File: src/rtl/pc_pkg.sv
// Shared definitions for the fetch-PC generator: sequencing state encoding and default vectors.
package pc_pkg;

  typedef enum logic [1:0] {
    PCS_BOOT = 2'd0,
    PCS_RUN  = 2'd1,
    PCS_HALT = 2'd2
  } pc_state_e;

  localparam logic [31:0] PC_DEF_START_ADDR = 32'h0000_3000;
  localparam logic [31:0] PC_DEF_EXC_ADDR   = 32'h0000_4180;

endpackage

File: src/rtl/pc_ras.sv
// Circular return-address stack: push overwrites the oldest entry when full, clear empties it.
module pc_ras #(
  parameter int W     = 30,
  parameter int DEPTH = 4
) (
  input  logic         clk,
  input  logic         reset,
  input  logic         push,
  input  logic         pop,
  input  logic         clear,
  input  logic [W-1:0] push_data,
  output logic [W-1:0] top,
  output logic         empty
);

  localparam int PTR_W = $clog2(DEPTH);
  localparam logic [PTR_W:0] DEPTH_C = (PTR_W+1)'(DEPTH);

  logic [PTR_W-1:0] ptr_q, ptr_d, wr_idx_s;
  logic [PTR_W:0]   cnt_q, cnt_d;
  logic             wr_en_s;
  logic [W-1:0]     mem_q [DEPTH];

  // pointer/count update; simultaneous push+pop rewrites the top slot in place
  always_comb begin
    ptr_d    = ptr_q;
    cnt_d    = cnt_q;
    wr_en_s  = 1'b0;
    wr_idx_s = ptr_q;
    if (clear) begin
      cnt_d = {(PTR_W+1){1'b0}};
    end else if (push && pop) begin
      wr_en_s = 1'b1;
    end else if (push) begin
      ptr_d    = ptr_q + PTR_W'(1'b1);
      wr_idx_s = ptr_q + PTR_W'(1'b1);
      wr_en_s  = 1'b1;
      if (cnt_q != DEPTH_C) begin
        cnt_d = cnt_q + (PTR_W+1)'(1'b1);
      end else begin
        cnt_d = cnt_q;
      end
    end else if (pop) begin
      ptr_d = ptr_q - PTR_W'(1'b1);
      cnt_d = cnt_q - (PTR_W+1)'(1'b1);
    end else begin
      cnt_d = cnt_q;
    end
  end

  // control state registers
  always_ff @(posedge clk) begin
    if (!reset) begin
      ptr_q <= {PTR_W{1'b0}};
      cnt_q <= {(PTR_W+1){1'b0}};
    end else begin
      ptr_q <= ptr_d;
      cnt_q <= cnt_d;
    end
  end

  // entry storage carries no reset; count alone defines validity
  always_ff @(posedge clk) begin
    if (wr_en_s) begin
      mem_q[wr_idx_s] <= push_data;
    end
  end

  assign top   = mem_q[ptr_q];
  assign empty = (cnt_q == {(PTR_W+1){1'b0}});

endmodule

File: src/rtl/pc_gen.sv
// Fetch-PC generator: priority next-PC select with BOOT/RUN/HALT sequencing.
// Optional return-address stack enabled by defining PC_RAS_EN.
module pc_gen
  import pc_pkg::*;
#(
  parameter int              ADDR_W     = 32,
  parameter logic [ADDR_W-1:0] START_ADDR = ADDR_W'(PC_DEF_START_ADDR),
  parameter logic [ADDR_W-1:0] EXC_ADDR   = ADDR_W'(PC_DEF_EXC_ADDR),
  parameter int              RAS_DEPTH  = 4
) (
  input  logic              clk,
  input  logic              reset,
  input  logic              PCWrite,
  input  logic              redirect,
  input  logic [ADDR_W-3:0] redirect_pc,
  input  logic              exc,
  input  logic              halt,
  input  logic              call,
  input  logic              ret,
  output logic [ADDR_W-3:0] PC,
  output logic              pc_valid,
  output logic              halted,
  output logic              wrap_err
);

  localparam int PC_W = ADDR_W - 2;
  localparam logic [PC_W-1:0] START_PC = START_ADDR[ADDR_W-1:2];
  localparam logic [PC_W-1:0] EXC_PC   = EXC_ADDR[ADDR_W-1:2];

  pc_state_e       state_q, state_d;
  logic [PC_W-1:0] pc_q, pc_d, pc_inc_s, ras_top_s;
  logic            valid_q, valid_d, halted_q, halted_d, wrap_q, wrap_d;
  logic            ras_push_s, ras_pop_s, ras_clear_s, ras_empty_s;

  assign pc_inc_s = pc_q + PC_W'(1'b1);

`ifdef PC_RAS_EN
  pc_ras #(
    .W    (PC_W),
    .DEPTH(RAS_DEPTH)
  ) u_ras (
    .clk      (clk),
    .reset    (reset),
    .push     (ras_push_s),
    .pop      (ras_pop_s),
    .clear    (ras_clear_s),
    .push_data(pc_inc_s),
    .top      (ras_top_s),
    .empty    (ras_empty_s)
  );
`else
  logic unused_ras_s;
  assign ras_empty_s  = 1'b1;
  assign ras_top_s    = {PC_W{1'b0}};
  assign unused_ras_s = ras_push_s ^ ras_pop_s ^ ras_clear_s;
`endif

  // next-state / next-PC selection
  always_comb begin
    state_d     = state_q;
    pc_d        = pc_q;
    wrap_d      = wrap_q;
    ras_push_s  = 1'b0;
    ras_pop_s   = 1'b0;
    ras_clear_s = 1'b0;
    case (state_q)
      PCS_BOOT: begin
        state_d = PCS_RUN;
      end
      PCS_RUN: begin
        if (exc) begin
          pc_d        = EXC_PC;
          ras_clear_s = 1'b1;
        end else if (redirect) begin
          pc_d = redirect_pc;
        end else if (!PCWrite) begin
          pc_d = pc_q;
        end else if (halt) begin
          state_d = PCS_HALT;
        end else begin
          ras_push_s = call;
          if (ret && !ras_empty_s) begin
            pc_d      = ras_top_s;
            ras_pop_s = 1'b1;
          end else begin
            pc_d = pc_inc_s;
            if (pc_q == {PC_W{1'b1}}) begin
              wrap_d = 1'b1;
            end else begin
              wrap_d = wrap_q;
            end
          end
        end
      end
      PCS_HALT: begin
        if (exc) begin
          pc_d        = EXC_PC;
          ras_clear_s = 1'b1;
          state_d     = PCS_RUN;
        end else if (redirect) begin
          pc_d    = redirect_pc;
          state_d = PCS_RUN;
        end else begin
          state_d = PCS_HALT;
        end
      end
      default: begin
        state_d = PCS_BOOT;
      end
    endcase
    valid_d  = (state_d == PCS_RUN);
    halted_d = (state_d == PCS_HALT);
  end

  // state and registered outputs
  always_ff @(posedge clk) begin
    if (!reset) begin
      state_q  <= PCS_BOOT;
      pc_q     <= START_PC;
      valid_q  <= 1'b0;
      halted_q <= 1'b0;
      wrap_q   <= 1'b0;
    end else begin
      state_q  <= state_d;
      pc_q     <= pc_d;
      valid_q  <= valid_d;
      halted_q <= halted_d;
      wrap_q   <= wrap_d;
    end
  end

  assign PC       = pc_q;
  assign pc_valid = valid_q;
  assign halted   = halted_q;
  assign wrap_err = wrap_q;

endmodule
File: config.mk
export PLATFORM = ihp-sg13g2
export DESIGN_NAME = pc_gen
export DESIGN_NICKNAME = d
export VERILOG_FILES = /design/src/rtl/pc_pkg.sv /design/src/rtl/pc_ras.sv /design/src/rtl/pc_gen.sv
export SDC_FILE = /design/constraint.sdc
export NUM_CORES = 1
export LEC_CHECK = 0
export ABC_AREA = 1
export BUFFER_PORTS_ARGS = -buffer_cell sg13g2_buf_2
export CAP_MARGIN = 0
export CORE_ASPECT_RATIO = 0.8
export CORE_MARGIN = 20
export CORE_UTILIZATION = 35
export CTS_CLUSTER_DIAMETER = 40
export CTS_CLUSTER_SIZE = 8
export DETAILED_ROUTE_END_ITERATION = 8
export PLACE_DENSITY = 0.57
export SLEW_MARGIN = 20
export SYNTH_ARGS = -nofsm -noshare
export SYNTH_HDL_FRONTEND = slang
export SYNTH_SLANG_ARGS = --single-unit
File: constraint.sdc
create_clock -name clk -period 2.6 [get_ports clk]
set_input_delay 0.52 -clock clk [delete_from_list [all_inputs] [get_ports clk]]
set_output_delay 0.52 -clock clk [all_outputs]
set_load 0.05 [all_outputs]
Yosys cells after proc, flatten, opt, wreduce, memory -nomap -nowiden. Cells that the tools add are included.

Register bits after elaboration: 35. Input bits: 38. Output and inout port bits: 33. Word-level logic and storage cells: 35.

Add/subtract/negate cells: 1. Eq/ne operators: 8. Mux-type cells: 14. Bitwise logic cells: 3. Reduce and logical (&&, ||, !) cells: 4.

Operator list (count): 2-to-1 mux 30 bit (6); one-hot mux 30 bit (2 select lines) (1); adder 30 x 1 -> 30 bit, second input constant (1); equality test 30 bit, second input constant (1); 2-to-1 mux 2 bit (6); != test 4 bit, second input constant (2); one-hot mux 2 bit (3 select lines) (1); AND reduction 6 bit (1); equality test 2 x 1 -> 1 bit, second input constant (2); equality test 2 bit, second input constant (2); AND reduction 4 bit (1); != test 3 bit, second input constant (1); inverter 1 bit (3); zero test 2 bit (1); nonzero test 2 bit (1).

Longest topological paths before layout. Gate-level depths: netlist (run 1).

Depth after elaboration: 6. Mapped depth: 14. Gate-level depth less buffers: 14.

Worst setup path before layout (run 1). OpenSTA, ideal clock, no wires.

Kind: flip-flop to flip-flop. From: register pc_q[0] (netlist: PC[0]). To: register pc_q[26] (netlist: PC[26]). Setup time: 0.125 ns. Arrival: 1.966 ns. Required time: 2.475 ns. Slack: 0.509 ns. Cell stages (with the launch flop): 13. Path buffers: 0. Period minus slack after synthesis: 2.091 ns. Path through: dfrbpq_1 nand2_2 nor3_2 nand4_1 nor3_2 nand3_1 nor3_2 nand3_1 nor3_2 a21oi_1 o21ai_1 nand2_1 a21oi_2.

Word-level cells in the longest chain between the ends: 6.

RTL lines: start: declaration (line pc_gen.sv:31) `logic [PC_W-1:0] pc_q, pc_d, pc_inc_s, ras_top_s;`; start signal: assignment (line pc_gen.sv:125) `pc_q <= pc_d;`; adder 30 x 1 -> 30 bit (line pc_gen.sv:35) `assign pc_inc_s = pc_q + PC_W'(1'b1);`; 2-to-1 mux 30 bit (line pc_gen.sv:78) `end else if (halt) begin`; 2-to-1 mux 30 bit (line pc_gen.sv:76) `end else if (!PCWrite) begin`; 2-to-1 mux 30 bit (line pc_gen.sv:74) `end else if (redirect) begin`; 2-to-1 mux 30 bit (line pc_gen.sv:71) `if (exc) begin`; one-hot mux 30 bit (2 select lines) (line pc_gen.sv:66) `case (state_q)`.

No other way between the ends. The select of a mux whose other input is x is not followed. A chain may end at the register's enable or synchronous reset.

Worst setup path after layout (run 1).
From: register pc_q[0] (netlist: PC[0]). To: register pc_q[25] (netlist: PC[25]).

The elaborated chain is that of the path after synthesis.

==> out/results.tsv, run 1 <==
metric	value	unit
cts bufs inserted	9	
Well Taps	0	
H-tree depth	3	
Setup Buffers After CTS	0	
root buffer cell	buf_4	
WL/cell	21.7	um
vias per cell	5.29	
antenna-violating nets left	0	
placed inst area	5090	sq um
Placer Congestion	0.503	
final worst slack	311	ps
cell area after layout	5250	sq um
CTS sink count	33	
grt ovf	0	
TNS Setup	0	ps
endpoint class of the critical path	flip-flop	
chip width	162	um
CTS tree	done	
io pins	71	
final WL	10.1	mm
die area	22300	sq um
Crit-path slowest cell	nor3_2	
Final Skew	6.28	ps
RSZ-0062 raised after global routing	no	
crit start category	flip-flop	
global routing usage on Metal3	0.102	
GRT Total Usage	0.0618	
Peak VDD IR	0.00272	V
DR vias	2449	
busiest grt layer	Metal2	
most used cell, CP	nor3_2	
Distinct cells, synth	23	
Hold WS	308	ps
Setup Slack @ Placement	339	ps
fin crit share	0.880	
crit-path cells	nand2_2, nor3_2, nand4_1, nor3_2, nand3_1, nor3_2, nand3_1, nor3_2, buf_1, a21oi_1, o21ai_1, nand2_1, nand2_1, a21oi_1	
syn_area_per_cell	12.3	sq um
CTS clk-pin slew, worst paths	40	ps
vias in the first global route	2507	
FMAX	437	MHz
outcome	complete, no violations	
largest net degree at the start of global routing	9	
Cells after Synth	338	
max cap viols	0	
final hold vios	0	
# DRC	0	
sequential fraction of the synthesis area	0.387	
Crit path arrival time	2400	ps
fraction of layout cells with a size suffix above 1	0.190	
Clock Latency Late Sink	230	ps
Ys Warns	1	
Pre-antenna DRT Iters	6	
Starting Density	0.362	
relative slew slack	0.876	
Worst path max stage delay	310	ps
Layout Nets	496	
global routing usage on Metal2	0.150	
antenna violations before repair	0	
dpl hpwl	8.01	mm
shortest period the worst path allows	2290	ps
max-fanout violation count	0	
global-route wire length before repair	15.7	mm
cell row count	25	
mapped cell area	4170	sq um
PD cells	219	nW/um^2
Core ar.	11500	sq um
Die Y	138	um
GR Util Metal4	0.000808	
initial DRC count	137	
Port Buffers	68	
final slew viol count	0	
Crit Path Max Fanout	8	
critical path type	flip-flop to flip-flop	
final setup violation count	0	
Critical Path RT	2710	ps
worst slew pin tran	312	ps
Leak	401	nW
FF+latch count, synth	33	
synth-to-layout area growth	25.9	%
post-cts sizing count	0	
cts hold-fix bufs	0	
Hold WC Path Type	flip-flop to flip-flop	
clk buf depth	2	
antenna cells	0	
==> stage by stage <==
stage                     power (mW)  cells   util
final                           1.15    463  0.456
after global routing            1.20    463  0.456
after CTS                       1.16    463  0.456
after detailed placement       0.890    447  0.441
after global placement         0.888    447  0.441
after floorplan                0.828    370      -
==> final timing paths <==
path	cells past startpoint	start	slack, ps	to
min	2	wrap_err	310	wrap_err
max	14	PC[0]	310	PC[25]
max reg2reg	14	PC[0]	310	PC[25]
min reg2reg	2	wrap_err	310	wrap_err
==> report_power, final <==
part	internal [mW]	switching, mW
registers	0.707	0.0125
clock network	0.135	0.137
logic	0.0549	0.106
==> cells in the mapped netlist (all sizes together) <==
master | instances | share of area
nor2 | 25 | 0.043
nand3 | 23 | 0.050
nand2b | 18 | 0.040
a22oi | 1 | 0.0026
o21ai | 38 | 0.083
nand2 | 57 | 0.10
inv | 38 | 0.050
dfrbpq | 33 | 0.39
xnor2 | 2 | 0.0070
and2 | 2 | 0.0043
a21oi | 64 | 0.14
nor3 | 7 | 0.022
nand4 | 2 | 0.0052
a21o | 2 | 0.0061
a221oi | 4 | 0.014
nor2b | 4 | 0.0087
buf | 17 | 0.030
tiehi | 1 | 0.0017
==> cell usage in the layout (no fill, tap or decap) <==
cell type  Yosys  final
nor3_1         3      3
tiehi          1     33
buf_1         16     26
nand2b_1      17     17
and2_1         2      2
a21oi_2        3      3
nand2b_2       1      1
a21oi_1       61     61
o21ai_1       38     38
nor2_1        25     25
nand3_1       23     23
xnor2_1        2      2
nand2_1       54     54
dfrbpq_1      33     33
nand2_2        3      3
nor2b_1        4      4
a221oi_1       4      4
buf_2          1     68
inv_1         38     45
nand4_1        2      2
nor3_2         4      4
a21o_1         2      2
a22oi_1        1      1
buf_4          0      9
==> critical path, delay by kind of cell, from the launching register on <==
kind / cells / cell delay (ps)
simple gates: 10 / 1590
flops: 1 / 260
compound gates: 3 / 170
buf+inv: 1 / 160
==> metal layers <==
metal	part of all wire	routed length, um
Metal5	0	0
Metal4	0.017	167
Metal3	0.45	4490
Metal2	0.54	5400
==> cell families (layout without fill, tap and decap cells) <==
logic type,Yosys count,in the layout,share of synthesized area
other,1,33,0.00174
buffers and inverters,55,148,0.0796
AOI/OAI and AO/OA,109,109,0.248
DFF,33,33,0.387
and+or+nand+nor,138,138,0.276
xor gates and xnor gates,2,2,0.00696
==> flip-flops by register name (all words and copies together), names as in the netlist <==
signal	count
PC	30
pc_valid	1
state_q	1
wrap_err	1
==> final cells by class <==
| type | count | area [sq um] |
|---|---|---|
| Sequential cell | 33 | 1620 |
| Fill cell | 772 | 6270 |
| Clock buffer | 9 | 131 |
| Timing Repair Buffer | 94 | 806 |
| Tie cell | 33 | 240 |
| Clock inverter | 7 | 38.1 |
| Multi-Input combinational cell | 249 | 2220 |
| Inverter | 38 | 207 |
(Power assumes the default switching activity.)
==> inputs of run 2 (changes only) <==
==> constraint.sdc (replaced) <==
create_clock -name clk -period 2.6 [get_ports clk]
set_input_delay 0.13 -clock clk [delete_from_list [all_inputs] [get_ports clk]]
set_output_delay 0.13 -clock clk [all_outputs]
set_load 0.05 [all_outputs]
==> run 2 against run 1 <==
Fmax is essentially flat. Cell count is the same. Sequential power is essentially flat. Hold slack lost 250 ps. Clock power grew 2%. Cell area is the same. Global-route usage is essentially flat. Largest cell class unchanged.
==> out/results.tsv, run 2 (synthesis results as in run 1) <==
metric	value	unit	change
Pre-antenna DRT Iters	4		-2
io pins	71		unchanged
sw frac	0.224		+0.00246
GRT Total Usage	0.0615		-0.000354
CTS clk-pin slew, worst paths	50	ps	about the same
Setup Buffers After CTS	0		unchanged
Layout Nets	496		unchanged
most used cell, CP	nor3_2		
grt ovf	0		unchanged
cts bufs inserted	9		unchanged
Port Buffers	68		unchanged
combinational share of power	0.139		about the same
global-route wire length before repair	15.5	mm	-1.4%
Starting Density	0.362		unchanged
die area	22300	sq um	unchanged
fin crit share	0.881		about the same
wire length on Metal4	237	um	+42%
worst slew pin tran	303	ps	-9.27 ps
CTS sink count	33		unchanged
WL/cell	21.5	um	-1.2%
initial DRC count	113		-18%
dpl hpwl	7.89	mm	-1.5%
clk buf depth	2		unchanged
reg2reg path depth	14		unchanged
cts hold-fix bufs	0		unchanged
shortest period the worst path allows	2290	ps	+1.79 ps
Hold WC Path Type	primary input to flip-flop		
DR vias	2465		+0.65%
antenna cells	0		unchanged
hold depth	3		+1
crit start category	flip-flop		
chip width	162	um	unchanged
synth-to-layout area growth	25.9	%	unchanged
critical path type	flip-flop to flip-flop		
final hold vios	0		unchanged
Crit-path slowest cell	nor3_2		
Crit path arrival time	2400	ps	about the same
cell-internal power	897	uW	about the same
most common cell after layout, fill and taps aside	buf_2		
Peak VDD IR	0.00190	V	-30%
vias in the first global route	2522		+0.60%
Top Family by Delay on Critical Path	simple AND/OR/NAND/NOR gates		
largest net degree at the start of global routing	9		unchanged
wl on Metal2	5.33	mm	-1.4%
Crit Path Max Fanout	8		unchanged
max-fanout violation count	0		unchanged
Core ar.	11500	sq um	unchanged
FMAX	437	MHz	about the same
endpoint class of the critical path	flip-flop		
Metal3 routed WL	4.36	mm	-2.8%
antenna violations before repair	0		unchanged
crit-path cells	nand2_2, nor3_2, nand4_1, nor3_2, nand3_1, nor3_2, nand3_1, nor3_2, buf_1, a21oi_1, o21ai_1, nand2_1, nand2_1, a21oi_1		
relative slew slack	0.879		+0.00370
TNS Setup	0	ps	unchanged
start of the worst register-to-register path	PC[0]		
PD cells	220	nW/um^2	+0.31%
clock power share	0.240		+0.004
final setup violation count	0		unchanged
vias per cell	5.32		+0.65%
Well Taps	0		unchanged
Leak	403	nW	+0.39%
CTS tree	done		
post-cts sizing count	0		unchanged
H-tree depth	3		unchanged
Final Skew	7.46	ps	+1.18 ps
Worst path max stage delay	300	ps	about the same
outcome	complete, no violations		
Largest register FFs	30		unchanged
Buf/Inv on CP	1		unchanged
Reg power frac	0.622		-0.002
CP Depth	14		unchanged
Placer Congestion	0.503		about the same
final WL	9.94	mm	-1.2%
# DRC	0		unchanged
antenna-violating nets left	0		unchanged
worst hold start	reset		
Die Y	138	um	unchanged
fraction of layout cells with a size suffix above 1	0.190		unchanged
commonest non-fill, non-tap cells in the layout	buf_2 (68), a21oi_1 (61), nand2_1 (54)		
final slew viol count	0		unchanged
switching power total	259	uW	+1.4%
Clock Latency Late Sink	230	ps	about the same
Post-Route Utilization	0.456		unchanged
Critical Path RT	2710	ps	about the same
CP startpoint	PC[0]		
root buffer cell	buf_4		
cell row count	25		unchanged
max cap viols	0		unchanged
RSZ-0062 raised after global routing	no		
[run 2: cell counts in the layout (fill, tap and decap cells not counted)]
Identical to the previous run, type by type.
[run 2: path summary, 6_finish.rpt]
path | to | slack, ps
min reg2reg | wrap_err | 310
max reg2reg | PC[25] | 310
max | PC[25] | 310
min | PC[6] | 60
[run 2: cell type report]
type,count,area (sq um)
Fill cell,751,6270
Multi-Input combinational cell,249,2220
Sequential cell,33,1620
Timing Repair Buffer,94,806
Tie cell,33,240
Inverter,38,207
Clock buffer,9,131
Clock inverter,7,38.1
[run 2: routing by layer]
metal,vias to the layer above,share of wire,track usage
Metal1,1359,-,-
Metal4,2,0.024,0
Metal2,1060,0.54,0.150
Metal5,-,0.0011,0
Metal3,44,0.44,0.101
[run 2: per-stage QoR]
stage / instance area, sq um / hold slack, ps / instances / setup WS, ps / total power [mW]
2_1_floorplan: 4410 / 217 / 370 / 509 / 0.828
3_3_place_gp: 5090 / 286 / 447 / 375 / 0.888
3_5_place_dp: 5090 / 297 / 447 / 335 / 0.889
4_1_cts: 5250 / 46.9 / 463 / 327 / 1.17
5_1_grt: 5250 / 48.9 / 463 / 30.8 / 1.21
6_report: 5250 / 60.3 / 463 / 309 / 1.16
[run 2: worst reg2reg max path, stage by stage (launching register included)]
cell      delay [ps]
dfrbpq_1         260
nand2_2           90
nor3_2           150
nand4_1          220
nor3_2           180
nand3_1          170
nor3_2           150
nand3_1          230
nor3_2           300
buf_1            160
a21oi_1           70
o21ai_1           50
nand2_1           60
nand2_1           40
a21oi_1           50
[run 2: power groups by stage]
stage / clock [mW] / sequential (mW) / combinational, mW
floorplan: 0 / 0.758 / 0.0706
global placement: 0 / 0.728 / 0.160
detailed placement: 0 / 0.728 / 0.161
CTS: 0.289 / 0.719 / 0.161
global route: 0.310 / 0.720 / 0.178
finish: 0.277 / 0.719 / 0.160
==> inputs of run 3 (changes only) <==
--- a/config.mk
+++ b/config.mk
@@ -8,13 +8,16 @@
 export ABC_AREA = 1
 export BUFFER_PORTS_ARGS = -buffer_cell sg13g2_buf_2
 export CAP_MARGIN = 0
+export CELL_PAD_IN_SITES_DETAIL_PLACEMENT = 0
+export CELL_PAD_IN_SITES_GLOBAL_PLACEMENT = 2
 export CORE_ASPECT_RATIO = 0.8
 export CORE_MARGIN = 20
-export CORE_UTILIZATION = 35
+export CORE_UTILIZATION = 31
 export CTS_CLUSTER_DIAMETER = 40
 export CTS_CLUSTER_SIZE = 8
 export DETAILED_ROUTE_END_ITERATION = 8
-export PLACE_DENSITY = 0.57
+export PLACE_DENSITY = 0.81
+export RECOVER_POWER = 100
 export SLEW_MARGIN = 20
 export SYNTH_ARGS = -nofsm -noshare
 export SYNTH_HDL_FRONTEND = slang
==> run 3 against run 2 <==
Sequential share of layout area rose by 0.37 points. Core utilization fell by 4.7 points. Fmax rose by 1.0%. Cell count rose by 0.22%. Sequential power barely moved. Flip-flop and latch count did not move. Setup slack improved by 23 ps. First-iteration DRC count fell by 34%. Largest cell class unchanged.
==> out/results.tsv, run 3 (synthesis results as in run 1) <==
metric	value	unit	change
Leak	469	nW	+16%
Starting Density	0.329		-0.0334
sw frac	0.226		+0.00165
max cap viols	0		unchanged
global-route wire length before repair	16.4	mm	+5.6%
cell-internal power	893	uW	-0.49%
crit-path cells	nand2_2, nor3_2, nand4_1, nor3_2, nand3_1, nor3_2, nand3_1, nor3_2, buf_1, a21oi_1, o21ai_1, nand2_1, nand2_1, a21oi_1		
vias in the first global route	2571		+1.9%
critical path type	flip-flop to flip-flop		
area occupied by multi-input gates	2210	sq um	-0.41%
start of the worst register-to-register path	PC[0]		
Setup Buffers After CTS	0		unchanged
Core ar.	12700	sq um	+10%
Port Buffers	68		unchanged
cell area after layout	5190	sq um	-1.2%
Largest register FFs	30		unchanged
# DRC	0		unchanged
synth-to-layout area growth	24.4	%	
Top Family by Delay on Critical Path	simple AND/OR/NAND/NOR gates		
Peak VDD IR	0.00174	V	-8.2%
CTS sink count	33		unchanged
Crit Path Max Fanout	8		unchanged
RSZ-0062 raised after global routing	no		
io pins	71		unchanged
Fill cells	892		+19%
die area	24400	sq um	+9.4%
wire length on Metal4	30	um	-87%
worst reg2reg endpoint	PC[25]		
Reg power frac	0.624		+0.002
CP startpoint	PC[0]		
relative slew slack	0.875		-0.00392
chip width	170	um	+4.7%
crit start category	flip-flop		
reg2reg path depth	14		unchanged
antenna-violating nets left	0		unchanged
FF+latch area	1620	sq um	unchanged
Worst path max stage delay	280	ps	-20 ps
Metal3 routed WL	4.69	mm	+7.4%
Critical Path RT	2710	ps	about the same
Hold WC Path Type	primary input to flip-flop		
Post-Route Utilization	0.409		-0.0469
GRT Total Usage	0.0607		-0.000771
most used cell, CP	nor3_2		
shortest period the worst path allows	2270	ps	-23.1 ps
CTS clk-pin slew, worst paths	50	ps	about the same
Worst Hold Endpoint	PC[6]		
TNS Setup	0	ps	unchanged
Buf/Inv on CP	1		unchanged
endpoint class of the critical path	flip-flop		
Clock Latency Late Sink	230	ps	about the same
PD cells	222	nW/um^2	+0.91%
vias per cell	5.23		-1.8%
dpl hpwl	8.36	mm	+6.0%
cts bufs inserted	9		unchanged
antenna cells	0		unchanged
fin crit share	0.872		-0.00889
post-cts sizing count	0		unchanged
final slew viol count	0		unchanged
Final Skew	4.75	ps	-2.71 ps
cell row count	26		+4.0%
placed inst area	5090	sq um	+0.14%
clock power share	0.241		about the same
worst slew pin tran	313	ps	+9.84 ps
cts hold-fix bufs	0		unchanged
final setup violation count	0		unchanged
Well Taps	0		unchanged
Placer Congestion	0.509		+1.4%
worst hold start	reset		
wl on Metal2	5.63	mm	+5.7%
Pre-antenna DRT Iters	4		unchanged
CTS tree	done		
DR vias	2425		-1.6%
R2R Setup Slk	330	ps	+20 ps
Crit path arrival time	2380	ps	-20 ps
fraction of layout cells with a size suffix above 1	0.114		-0.0758
most common cell after layout, fill and taps aside	a21oi_1		
initial DRC count	75		-34%
final hold vios	0		unchanged
Die Y	144	um	+4.4%
hold depth	3		unchanged
largest net degree at the start of global routing	9		unchanged
FMAX	441	MHz	+1.0%
H-tree depth	3		unchanged
Hold WS	59.5	ps	-0.799 ps
clk buf depth	2		unchanged
Crit-path slowest cell	nor3_2		
commonest non-fill, non-tap cells in the layout	a21oi_1 (62), buf_1 (60), nand2_1 (55)		
max-fanout violation count	0		unchanged
Layout Nets	497		+0.20%
combinational share of power	0.135		-0.004
antenna violations before repair	0		unchanged
WL/cell	22.3	um	+3.8%
final WL	10.3	mm	+4.1%
root buffer cell	buf_4		
grt ovf	0		unchanged
outcome	complete, no violations		
switching power total	261	uW	+0.46%
-- run 3: per-layer routing --
metal,vias to the layer above,part of all wire,GRT usage
Metal5,-,0,0
Metal4,0,0.0029,0
Metal3,16,0.45,0.0997
Metal2,1042,0.54,0.150
Metal1,1367,-,-
-- run 3: layout make-up --
cell class	instances	share of cell area
tie	33	0.0461
timing repair buffer	95	0.145
multi-input combinational	249	0.425
sequential	33	0.311
inverter	38	0.0398
clock inverter	7	0.00734
clock buffer	9	0.0252
-- run 3: per-stage QoR --
stage | instances | setup slack (ps) | total power [mW]
2_1_floorplan | 370 | 509 | 0.828
3_3_place_gp | 448 | 358 | 0.891
3_5_place_dp | 448 | 299 | 0.891
4_1_cts | 464 | 287 | 1.17
5_1_grt | 464 | 34.6 | 1.21
6_report | 464 | 332 | 1.15
-- run 3: how the worst max path moves through the flow --
stage | slack [ps] | depth (start not counted) | endpoint
finish | 330 | 14 | PC[25]
floorplan | 510 | 12 | PC[26]
detailed placement | 300 | 14 | PC[25]
global route | 30 | 14 | PC[25]
CTS | 290 | 14 | PC[25]
global placement | 360 | 14 | PC[25]
-- run 3: tightest hold or removal path: cells and delay by family --
kind                   cells  cell delay, ps
buffers and inverters      1              60
AOI/OAI and AO/OA          2              70
-- run 3: power groups by stage --
stage	logic, mW	clock network, mW	registers (mW)
2_1_floorplan	0.0706	0	0.758
3_3_place_gp	0.162	0	0.728
3_5_place_dp	0.162	0	0.729
4_1_cts	0.163	0.290	0.720
5_1_grt	0.175	0.310	0.721
6_report	0.156	0.278	0.720
